===== config.mk =====
export PLATFORM = asap7
export DESIGN_NAME = bloom_search_ctrl
export DESIGN_NICKNAME = d
export VERILOG_FILES = /design/src/rtl/bloom_search_ctrl.sv
export SDC_FILE = /design/constraint.sdc
export NUM_CORES = 1
export LEC_CHECK = 0
export BUFFER_PORTS_ARGS = -buffer_cell BUFx2_ASAP7_75t_R
export CAP_MARGIN = 40
export CELL_PAD_IN_SITES_DETAIL_PLACEMENT = 1
export CELL_PAD_IN_SITES_GLOBAL_PLACEMENT = 2
export CORE_ASPECT_RATIO = 0.7
export CORE_MARGIN = 1
export CORE_UTILIZATION = 33
export CORNER = TC
export DETAILED_ROUTE_END_ITERATION = 10
export PLACE_DENSITY_LB_ADDON = 0.1
export SYNTH_ARGS = -nofsm -noshare
export SYNTH_HDL_FRONTEND = slang
export SYNTH_SLANG_ARGS = --single-unit

===== constraint.sdc =====
# times in ps, capacitances in fF
create_clock -name clk -period 300 [get_ports clk]
set_input_delay 60 -clock clk [delete_from_list [all_inputs] [get_ports clk]]
set_output_delay 60 -clock clk [all_outputs]
set_load 10 [all_outputs]

===== src/rtl/bloom_search_ctrl.sv =====
// Block-serial Bloom-filter search sequencer: steps blocks through the comparator,
// samples each block's match vector and packs matching global page indices into tpn_arr.
module bloom_search_ctrl #(
  parameter int NOB       = 3,
  parameter int PPB       = 8,
  parameter int NOP_WIDTH = 5,
  parameter int CMP_LAT   = 2,
  parameter int MAX_HITS  = 8,
  localparam int NOB_W    = (NOB > 1) ? $clog2(NOB) : 1,
  localparam int CNT_W    = $clog2(MAX_HITS + 1)
) (
  input  logic                          clk,
  input  logic                          rst,
  input  logic                          start,
  input  logic                          abort,
  output logic [NOB_W-1:0]              blk_idx,
  output logic                          blk_load,
  input  logic [PPB-1:0]                match_vec,
  output logic                          busy,
  output logic                          done,
  output logic [NOP_WIDTH*MAX_HITS-1:0] tpn_arr,
  output logic [CNT_W-1:0]              tpn_cnt,
  output logic                          overflow,
  output logic [2:0]                    dbg_state
);

  localparam int LAT_W = $clog2(CMP_LAT + 1);
  localparam int KW    = (PPB > 1) ? $clog2(PPB) : 1;

  typedef enum logic [2:0] {
    S_IDLE = 3'd0,
    S_LOAD = 3'd1,
    S_WAIT = 3'd2,
    S_PACK = 3'd3,
    S_DONE = 3'd4
  } state_e;

  state_e                        state_q, state_d;
  logic [NOB_W-1:0]              blk_idx_q, blk_idx_d;
  logic [LAT_W-1:0]              wait_q, wait_d;
  logic [PPB-1:0]                pending_q, pending_d;
  logic [NOP_WIDTH*MAX_HITS-1:0] arr_q, arr_d;
  logic [CNT_W-1:0]              cnt_q, cnt_d;
  logic                          ovf_q, ovf_d;

  logic [KW-1:0]                 low_k;
  logic [NOP_WIDTH-1:0]          hit_idx;
  logic [PPB-1:0]                pend_next;
  logic                          last_blk;

  // Lowest set bit first keeps the packed indices in ascending order.
  always_comb begin
    low_k = '0;
    for (int i = PPB - 1; i >= 0; i--) begin
      if (pending_q[i]) low_k = KW'(i);
    end
  end

  assign hit_idx   = NOP_WIDTH'(blk_idx_q) * NOP_WIDTH'(PPB) + NOP_WIDTH'(low_k);
  assign pend_next = pending_q & (pending_q - PPB'(1));
  assign last_blk  = (blk_idx_q == NOB_W'(NOB - 1));

  always_ff @(posedge clk or posedge rst) begin
    if (rst) begin
      state_q   <= S_IDLE;
      blk_idx_q <= '0;
      wait_q    <= '0;
      pending_q <= '0;
      arr_q     <= '0;
      cnt_q     <= '0;
      ovf_q     <= 1'b0;
    end else begin
      state_q   <= state_d;
      blk_idx_q <= blk_idx_d;
      wait_q    <= wait_d;
      pending_q <= pending_d;
      arr_q     <= arr_d;
      cnt_q     <= cnt_d;
      ovf_q     <= ovf_d;
    end
  end

  // Host handshake: start is accepted only in IDLE (abort low); done pulses for one
  // cycle on normal completion and the results are final while it is high.
  always_comb begin
    state_d   = state_q;
    blk_idx_d = blk_idx_q;
    wait_d    = wait_q;
    pending_d = pending_q;
    arr_d     = arr_q;
    cnt_d     = cnt_q;
    ovf_d     = ovf_q;
    blk_load  = 1'b0;
    busy      = 1'b0;
    done      = 1'b0;

    case (state_q)
      S_IDLE: begin
        if (start && !abort) begin
          arr_d     = '0;
          cnt_d     = '0;
          ovf_d     = 1'b0;
          blk_idx_d = '0;
          state_d   = S_LOAD;
        end
      end
      S_LOAD: begin
        blk_load = 1'b1;
        busy     = 1'b1;
        wait_d   = LAT_W'(CMP_LAT);
        state_d  = S_WAIT;
      end
      S_WAIT: begin
        busy   = 1'b1;
        wait_d = wait_q - LAT_W'(1);
        if (wait_q == LAT_W'(1)) begin
          pending_d = match_vec;
          if (match_vec != '0) begin
            state_d = S_PACK;
          end else if (last_blk) begin
            state_d = S_DONE;
          end else begin
            blk_idx_d = blk_idx_q + NOB_W'(1);
            state_d   = S_LOAD;
          end
        end
      end
      S_PACK: begin
        busy = 1'b1;
        if (cnt_q < CNT_W'(MAX_HITS)) begin
          for (int i = 0; i < MAX_HITS; i++) begin
            if (cnt_q == CNT_W'(i)) arr_d[NOP_WIDTH*i +: NOP_WIDTH] = hit_idx;
          end
          cnt_d = cnt_q + CNT_W'(1);
        end else begin
          ovf_d = 1'b1;
        end
        pending_d = pend_next;
        if (pend_next == '0) begin
          if (last_blk) begin
            state_d = S_DONE;
          end else begin
            blk_idx_d = blk_idx_q + NOB_W'(1);
            state_d   = S_LOAD;
          end
        end
      end
      S_DONE: begin
        done      = 1'b1;
        blk_idx_d = '0;
        state_d   = S_IDLE;
      end
      default: state_d = S_IDLE;
    endcase

    // Abort keeps whatever results were collected so far.
    if (abort && state_q != S_IDLE) begin
      state_d   = S_IDLE;
      blk_idx_d = '0;
    end
  end

  assign blk_idx   = blk_idx_q;
  assign tpn_arr   = arr_q;
  assign tpn_cnt   = cnt_q;
  assign overflow  = ovf_q;
  assign dbg_state = state_q;

endmodule


==> metrics.csv, run 1 <==
metric;value;unit
outcome;finished clean;
ant_nets;0;
hold_viol;0;
syn_area;47.3;sq um
wl_m2;546;um
start_kind;flip-flop;
p_sw_share;46.9;%
grt_pass1_vias;3496;
n_fill_cell;949;
max_stage_delay;73;ps
hold_class;in -> async;
crit_family;simple AND/OR/NAND/NOR gates;
routabilityCongestion;0.546;
tightest_slew;104;ps
drive_above_1_share;29.4;%
yosysUniqueCellTypes;30;
dp_hpwl;895;um
clock_sinks;60;
core_area;139;sq um
drtPass1Iterations;3;
wire_per_inst;2.13;um
required;345;ps
end_kind;flip-flop;
worstPathCellList;BUFx3, AND4x2, AO211x2, AO211x2, AND4x2, AND4x1, AO21x2;
synth_cells;348;
drv_cap;0;
p_sw;0.532;mW
die_w;16.3;um
routed_via_density;6.60;
io_buffer_count;64;
rows;36;
synth_comb_area_leader;compound AO/OA/AOI/OAI gates;
synth_compound_area_share;20.6;%
ir_drop;3400;uV
synth_adder_area_share;0.308;%
internal-power;0.603;mW
die_h;12.0;um
p_leak;45.8;nW
drcViolationCount;0;
slew_headroom;67.4;%
start_util;34.1;%
wl_m4;89;um
fin_ws;7.64;ps
ys_ff_latch;60;
fin_crit_sh;97.5;%
m3WireLength;539;um
fmaxAchievable;3420;MHz
path_buf_inv;1;
combPwrFrac;57.6;%
routed_wl;1210;um
clock_latency;61;ps
postSynthAreaPerCell;0.136;sq um
path_max_fanout;5;
areaGrowthSynthToFinish;26.3;%
track_usage;7.63;%
crit_slowest_cell;DFFASRHQNx1;
fin_setup_tns;0;ps
setup_viol;0;
worstPathArrival;337;ps
final_nets;506;
numCtsBuffers;9;
fin_crit;292;ps
crit_cells;7;
synth-simple-area-share;20.2;%
r2r_cells;7;
synth_top_flop_cell;DFFASRHQNx1;
io_pins;65;
final_cell_mix;BUFx2 (63), INVx1 (62), DFFASRHQNx1 (60), TIEHIx1 (60), AO21x1 (56);
max-clock-path-buffers;2;
pre_cts_slack;5.62;ps
grt-ovfl-total;0;
power_density;19000;nW/um^2
n_antenna_cell;0;
drtIter0Drc;97;
cts_tree;done;
worstSetupPathType;reg -> reg;
cts-root-buf;BUFx4;
grt_pass1_wl;1880;um
cts.clk_slew.worst_paths;20;ps
synth-xor-area-share;0.339;%
drv_slew;0;
yosysSeqAreaShare;48.1;%
fin_skew;3.35;ps
hold_buffers;0;
ys_warn_count;1;
layout_commonest_cell;BUFx2;
pwr-share-seq;25.4;%
cts-htree-levels;3;
grt_max_degree;44;
clkPwrFrac;17.0;%
async_reset_ff_share;100;%
via_count;3758;
dieArea;196;sq um
[cell families after synthesis]
group / Yosys count
AOI/OAI and AO/OA: 93
DFF: 60
adders and majority gates: 1
other: 1
and+or+nand+nor: 104
buffers and inverters: 88
xor gates and xnor gates: 1
[sequential cells by signal, summed over array words and instances, names as in the netlist]
signal	cells
tpn_arr	40
pending_q	8
tpn_cnt	4
dbg_state	3
blk_idx	2
wait_q	2
overflow	1
[worst reg2reg max path: cells and delay by family (launching register included)]
kind                   cells  stage delay (ps)
DFF                        1               73
and+or+nand+nor            3              105
AOI/OAI and AO/OA          3               72
buffers and inverters      1               27
[routing by layer]
metal / part of all wire [%] / vias to the layer above / global-route usage [%]
M7: 0 / - / 0
M6: 0 / 0 / 0
M5: 2.9 / 0 / 1.90
M4: 7.4 / 47 / 2.78
M3: 45 / 189 / 13.5
M2: 45 / 2140 / 19.5
M1: - / 1382 / -
[timing repair]
action                                  4_1_cts  5_1_grt
gates resized for setup                       9        1
setup buffers                                 2        9
endpoints found under the setup margin        6       14
pin swaps                                     0        1
[synth_stat cells (2+ instances only)]
master	n	share of area, %
OR3x1	2	0.37
NOR2x1	22	4.1
AND3x1	21	3.9
AOI21x1	3	0.74
OR4x1	9	1.9
AND4x2	6	1.5
AO21x1	57	11
AND4x1	7	1.5
INVx2	2	0.25
BUFx4f	3	0.74
AO32x1	6	1.5
OA211x2	2	0.49
BUFx6f	3	0.93
OAI21x1	3	0.74
NAND2x1	27	5.0
OAI22x1	12	3.7
INVx1	65	6.0
DFFASRHQNx1	60	48
BUFx2	10	1.5
AND2x2	9	1.7
OA21x2	5	1.1
BUFx3	5	0.93
AO211x2	2	0.99
[metrics by stage]
step	hold slack [ps]	instances	power [mW]	util [%]	area, sq um
finish	11.1	569	1.14	43.1	59.7
global placement	57.8	544	0.904	40.9	56.7
CTS	11.0	560	1.11	42.5	58.8
detailed placement	57.4	544	0.907	40.9	56.7
floorplan	55.7	407	0.800	-	49.9
global route	10.4	569	1.18	43.1	59.7
[power by group through the flow]
stage	Clock (mW)	Sequential, mW	Combinational [mW]
after CTS	0.196	0.291	0.625
after floorplan	0	0.284	0.516
after global placement	0	0.296	0.608
final	0.193	0.288	0.655
after global routing	0.203	0.292	0.680
after detailed placement	0	0.296	0.612
[final timing paths]
path	slack (ps)	to	from
setup reg to reg	8	blk_idx[1]$_DFFE_PP0P_	pending_q[2]$_DFFE_PP0P_
min in group clk	24	pending_q[2]$_DFFE_PP0P_	match_vec[2]
setup / recovery	8	blk_idx[1]$_DFFE_PP0P_	pending_q[2]$_DFFE_PP0P_
max in group asynchronous	196	tpn_arr[12]$_DFFE_PP0P_	rst
hold reg to reg	57	tpn_arr[28]$_DFFE_PP0P_	tpn_arr[28]$_DFFE_PP0P_
hold / removal	11	wait_q[1]$_DFFE_PP0P_	rst
[cell type report]
type	instances	area, sq um	share of cell area, %
multi-input combinational	199	19.6	32.8
tap	72	2.10	3.52
sequential	60	22.7	38.1
tie	60	2.62	4.40
timing repair buffer	97	7.84	13.1
clock buffer	14	1.78	2.98
inverter	67	3.00	5.03
No activity file was read; power rests on OpenSTA's default activity.
==> run 2: changes to the inputs <==
- MAX_ROUTING_LAYER: default -> M5
==> metrics.csv, run 2 (same netlist as run 1, synthesis figures left out) <==
metric;value;unit
final_area;59.5;sq um
wl_m2;545;um
rows;36;
cts-htree-levels;3;
die_w;16.3;um
dp_hpwl;902;um
end_kind;flip-flop;
numCtsBuffers;9;
fin_crit;296;ps
cp-startpoint;pending_q[2]$_DFFE_PP0P_;
rrSetupSlack;4;ps
via_count;3685;
drcViolationCount;0;
io_pins;65;
pre_cts_slack;5.44;ps
dieArea;196;sq um
setup_viol;0;
worstPathCellList;BUFx3, MAJx3, AO211x2, AO211x2, AND4x2, AND4x1, AO21x2;
io_buffer_count;64;
track_usage;9.81;%
grt.busiest_layer;M2;
hold_class;in -> async;
routed_wl;1200;um
max_stage_delay;74;ps
wl_m4;85;um
p_leak;45.5;nW
crit_slowest_cell;DFFASRHQNx1;
fin_cells;566;
drtIter0Drc;58;
fmaxAchievable;3370;MHz
fin_ws;3.62;ps
tightest_slew;86.6;ps
grt_use_m2;19.2;%
start_kind;flip-flop;
wire_per_inst;2.11;um
clock_latency;61;ps
slew_headroom;72.9;%
clock_sinks;60;
max-clock-path-buffers;2;
fin_crit_sh;98.8;%
drv_slew;0;
drv_cap;0;
dp.cells;544;
cts-root-buf;BUFx4;
grt_pass1_vias;3499;
use_m3;13.5;%
dpl_cell_area;56.7;sq um
worstSetupPathType;reg -> reg;
core_area;139;sq um
rsz0062_at_grt;yes;
required;345;ps
cts_tree;done;
power_density;18900;nW/um^2
outcome;finished clean;
grt_max_degree;44;
cts.clk_slew.worst_paths;20;ps
final_cell_mix;INVx1 (62), BUFx2 (62), DFFASRHQNx1 (60), TIEHIx1 (60), AO21x1 (56);
start_util;34.1;%
fin_setup_tns;0;ps
reg2reg_from;pending_q[2]$_DFFE_PP0P_;
grt-ovfl-total;0;
worstPathArrival;341;ps
drtPass1Iterations;3;
final_util;42.9;%
m3WireLength;535;um
grt_pass1_wl;1870;um
path_max_fanout;5;
hold_buffers;0;
n_antenna_cell;0;
crit_top_cell;AO211x2;
drive_above_1_share;29.1;%
routed_via_density;6.51;
areaGrowthSynthToFinish;25.8;%
power;1.12;mW
routabilityCongestion;0.602;
ir_drop;3250;uV
use_m4;2.76;%
final_nets;503;
largest_register_ffs;40;
fin_skew;3.47;ps
hold_viol;0;
die_h;12.0;um
whs;11.3;ps
ant_nets;0;
## run 2: changes by cell type in the layout (fill, tap and decap cells not counted), sizes merged
cell  previous run  this run
BUF            111       108
## run 2: critical path: cells and delay by family, from the launching register on
| family | cells | cell delay [ps] |
|---|---|---|
| buf+inv | 1 | 28 |
| fa+ha+maj | 1 | 26 |
| flops | 1 | 74 |
| compound gates | 3 | 75 |
| simple gates | 2 | 77 |
## run 2: where the power goes
group	leakage [nW]	internal [mW]	switching [mW]
clock network	2.30	0.110	0.0822
registers	8.87	0.242	0.0471
logic	34.4	0.244	0.398
total	45.5	0.596	0.528
## run 2: routing by layer
layer / vias up / part of all wire, %
M3: 178 / 45
M4: 53 / 7.1
M6: 0 / 0
M1: 1376 / -
M5: 0 / 2.4
M2: 2078 / 46
M7: - / 0
## run 2: timing repair
action	CTS	global route
setup buffers	2	6
gates cloned	0	0
endpoints found under the setup margin	6	9
resized for setup	7	6
pin swaps	0	2
## run 2: cell type report
type / count / area, sq um
clock buffer: 14 / 1.78
inverter: 67 / 3.00
tie: 60 / 2.62
tap: 72 / 2.10
timing repair buffer: 94 / 7.57
sequential: 60 / 22.7
fill: 951 / 79.1
multi-input combinational: 199 / 19.7
## run 2: path summary, 6_finish.rpt
kind,depth (start not counted),endpoint
worst max-delay path,7,blk_idx[1]$_DFFE_PP0P_
worst min-delay path,2,wait_q[1]$_DFFE_PP0P_
worst max register to register,7,blk_idx[1]$_DFFE_PP0P_
worst min register to register,1,tpn_arr[24]$_DFFE_PP0P_
max in group asynchronous,3,tpn_arr[12]$_DFFE_PP0P_
min in group clk,2,pending_q[2]$_DFFE_PP0P_
==> run 3: changes to the inputs <==
- CORE_UTILIZATION: 33 -> 34
- CTS_BUF_LIST: default -> BUFx2_ASAP7_75t_R
==> metrics.csv, run 3 (same netlist as run 1, synthesis figures left out) <==
metric;value;unit
start_kind;flip-flop;
r2r_cells;6;
routabilityCongestion;0.612;
cts-root-buf;BUFx2;
numCtsBuffers;9;
die_h;11.9;um
io_buffer_count;64;
clock_latency;62;ps
dp_hpwl;880;um
final_cell_mix;BUFx2 (73), INVx1 (62), DFFASRHQNx1 (60), TIEHIx1 (60), AO21x1 (55);
wire_per_inst;2.03;um
drive_above_1_share;30.2;%
crit_slowest_cell;DFFASRHQNx1;
whs;16.9;ps
cts.clk_slew.worst_paths;31;ps
grt_pass1_vias;3370;
pre_cts_slack;11.3;ps
largest_register_ffs;40;
routed_via_density;6.40;
power_density;17900;nW/um^2
end_kind;flip-flop;
n_antenna_cell;0;
path_max_fanout;5;
areaGrowthSynthToFinish;25.3;%
slew_headroom;59.4;%
worstSetupPathType;reg -> reg;
max-clock-path-buffers;2;
fin_setup_tns;0;ps
setup_viol;0;
die_w;16.1;um
dieArea;191;sq um
drtIter0Drc;58;
track_usage;9.81;%
grt_max_degree;26;
core_area;136;sq um
layout_commonest_cell;BUFx2;
clock_sinks;60;
max_stage_delay;75;ps
final_nets;507;
io_pins;65;
worstPathArrival;340;ps
fin_crit_sh;98.9;%
drv_cap;0;
p_leak;45.1;nW
tightest_slew;130;ps
outcome;finished clean;
start_util;34.6;%
final_util;43.4;%
cts-htree-levels;3;
drcViolationCount;0;
fin_ws;3.20;ps
worstPathCellList;AND4x2, AND4x2, OR4x2, AND4x2, AND4x1, AO21x2;
required;343;ps
fin_crit;297;ps
crit_top_cell;AND4x2;
cts_tree;done;
hold_class;in -> async;
drtPass1Iterations;4;
routed_wl;1160;um
ir_drop;2990;uV
rsz0062_at_grt;yes;
grt-ovfl-total;0;
drv_slew;0;
rows;36;
fin_skew;5.86;ps
grt_pass1_wl;1810;um
fmaxAchievable;3370;MHz
via_count;3663;
ant_nets;0;
hold_viol;0;
-- run 3: cell count changes in the layout (fill, tap and decap cells not counted), sizes merged --
| cell | previous run | this run |
|---|---|---|
| BUF | 108 | 111 |
| INV | 67 | 70 |
-- run 3: per-stage QoR --
stage	total power, mW	area [sq um]	instances
6_report	1.06	59.2	572
2_1_floorplan	0.800	49.9	407
3_3_place_gp	0.907	56.9	546
4_1_cts	1.05	58.6	566
5_1_grt	1.10	59.2	572
3_5_place_dp	0.907	56.9	546
-- run 3: layout make-up --
type | instances | area [sq um]
tap | 72 | 2.10
multi-input combinational | 199 | 19.6
clock buffer | 13 | 0.948
sequential | 60 | 22.7
timing repair buffer | 98 | 8.02
inverter | 67 | 3.00
fill | 921 | 77.2
tie | 60 | 2.62
clock inverter | 3 | 0.175
-- run 3: final timing paths --
path | from | endpoint | slack, ps
setup reg to reg | pending_q[0]$_DFFE_PP0P_ | blk_idx[1]$_DFFE_PP0P_ | 3
min in group clk | match_vec[1] | pending_q[1]$_DFFE_PP0P_ | 19
hold / removal | rst | wait_q[1]$_DFFE_PP0P_ | 17
max in group asynchronous | rst | tpn_arr[6]$_DFFE_PP0P_ | 194
hold reg to reg | tpn_arr[24]$_DFFE_PP0P_ | tpn_arr[24]$_DFFE_PP0P_ | 57
setup / recovery | pending_q[0]$_DFFE_PP0P_ | blk_idx[1]$_DFFE_PP0P_ | 3
-- run 3: routing by layer --
layer / share of wire [%] / vias to the layer above / wire, um / GRT usage (%)
M7: 0 / - / 0 / -
M6: 0 / 0 / 0 / -
M5: 3.6 / 0 / 42 / 2.11
M4: 5.4 / 49 / 63 / 2.00
M3: 42 / 154 / 493 / 13.1
M2: 48 / 2074 / 561 / 19.7
M1: - / 1386 / - / -
-- run 3: worst max-delay path, delay by kind of cell (launching register included) --
family,cells,cell delay [ps]
AO/OA/AOI/OAI,1,17
flip-flops,1,75
AND/OR/NAND/NOR,5,185
-- run 3: repair_timing --
item                                    4_1_cts  5_1_grt
endpoints found under the setup margin        6       14
setup buffers                                 4        6
pin swaps                                     0        1
gates resized for setup                       8        8
hold buffers                                  0        0
-- run 3: where the power goes --
group	internal [mW]	leakage, nW	switching [mW]
logic	0.249	35.2	0.397
registers	0.241	8.87	0.0471
clock network	0.0453	1.04	0.0827
total	0.535	45.1	0.527
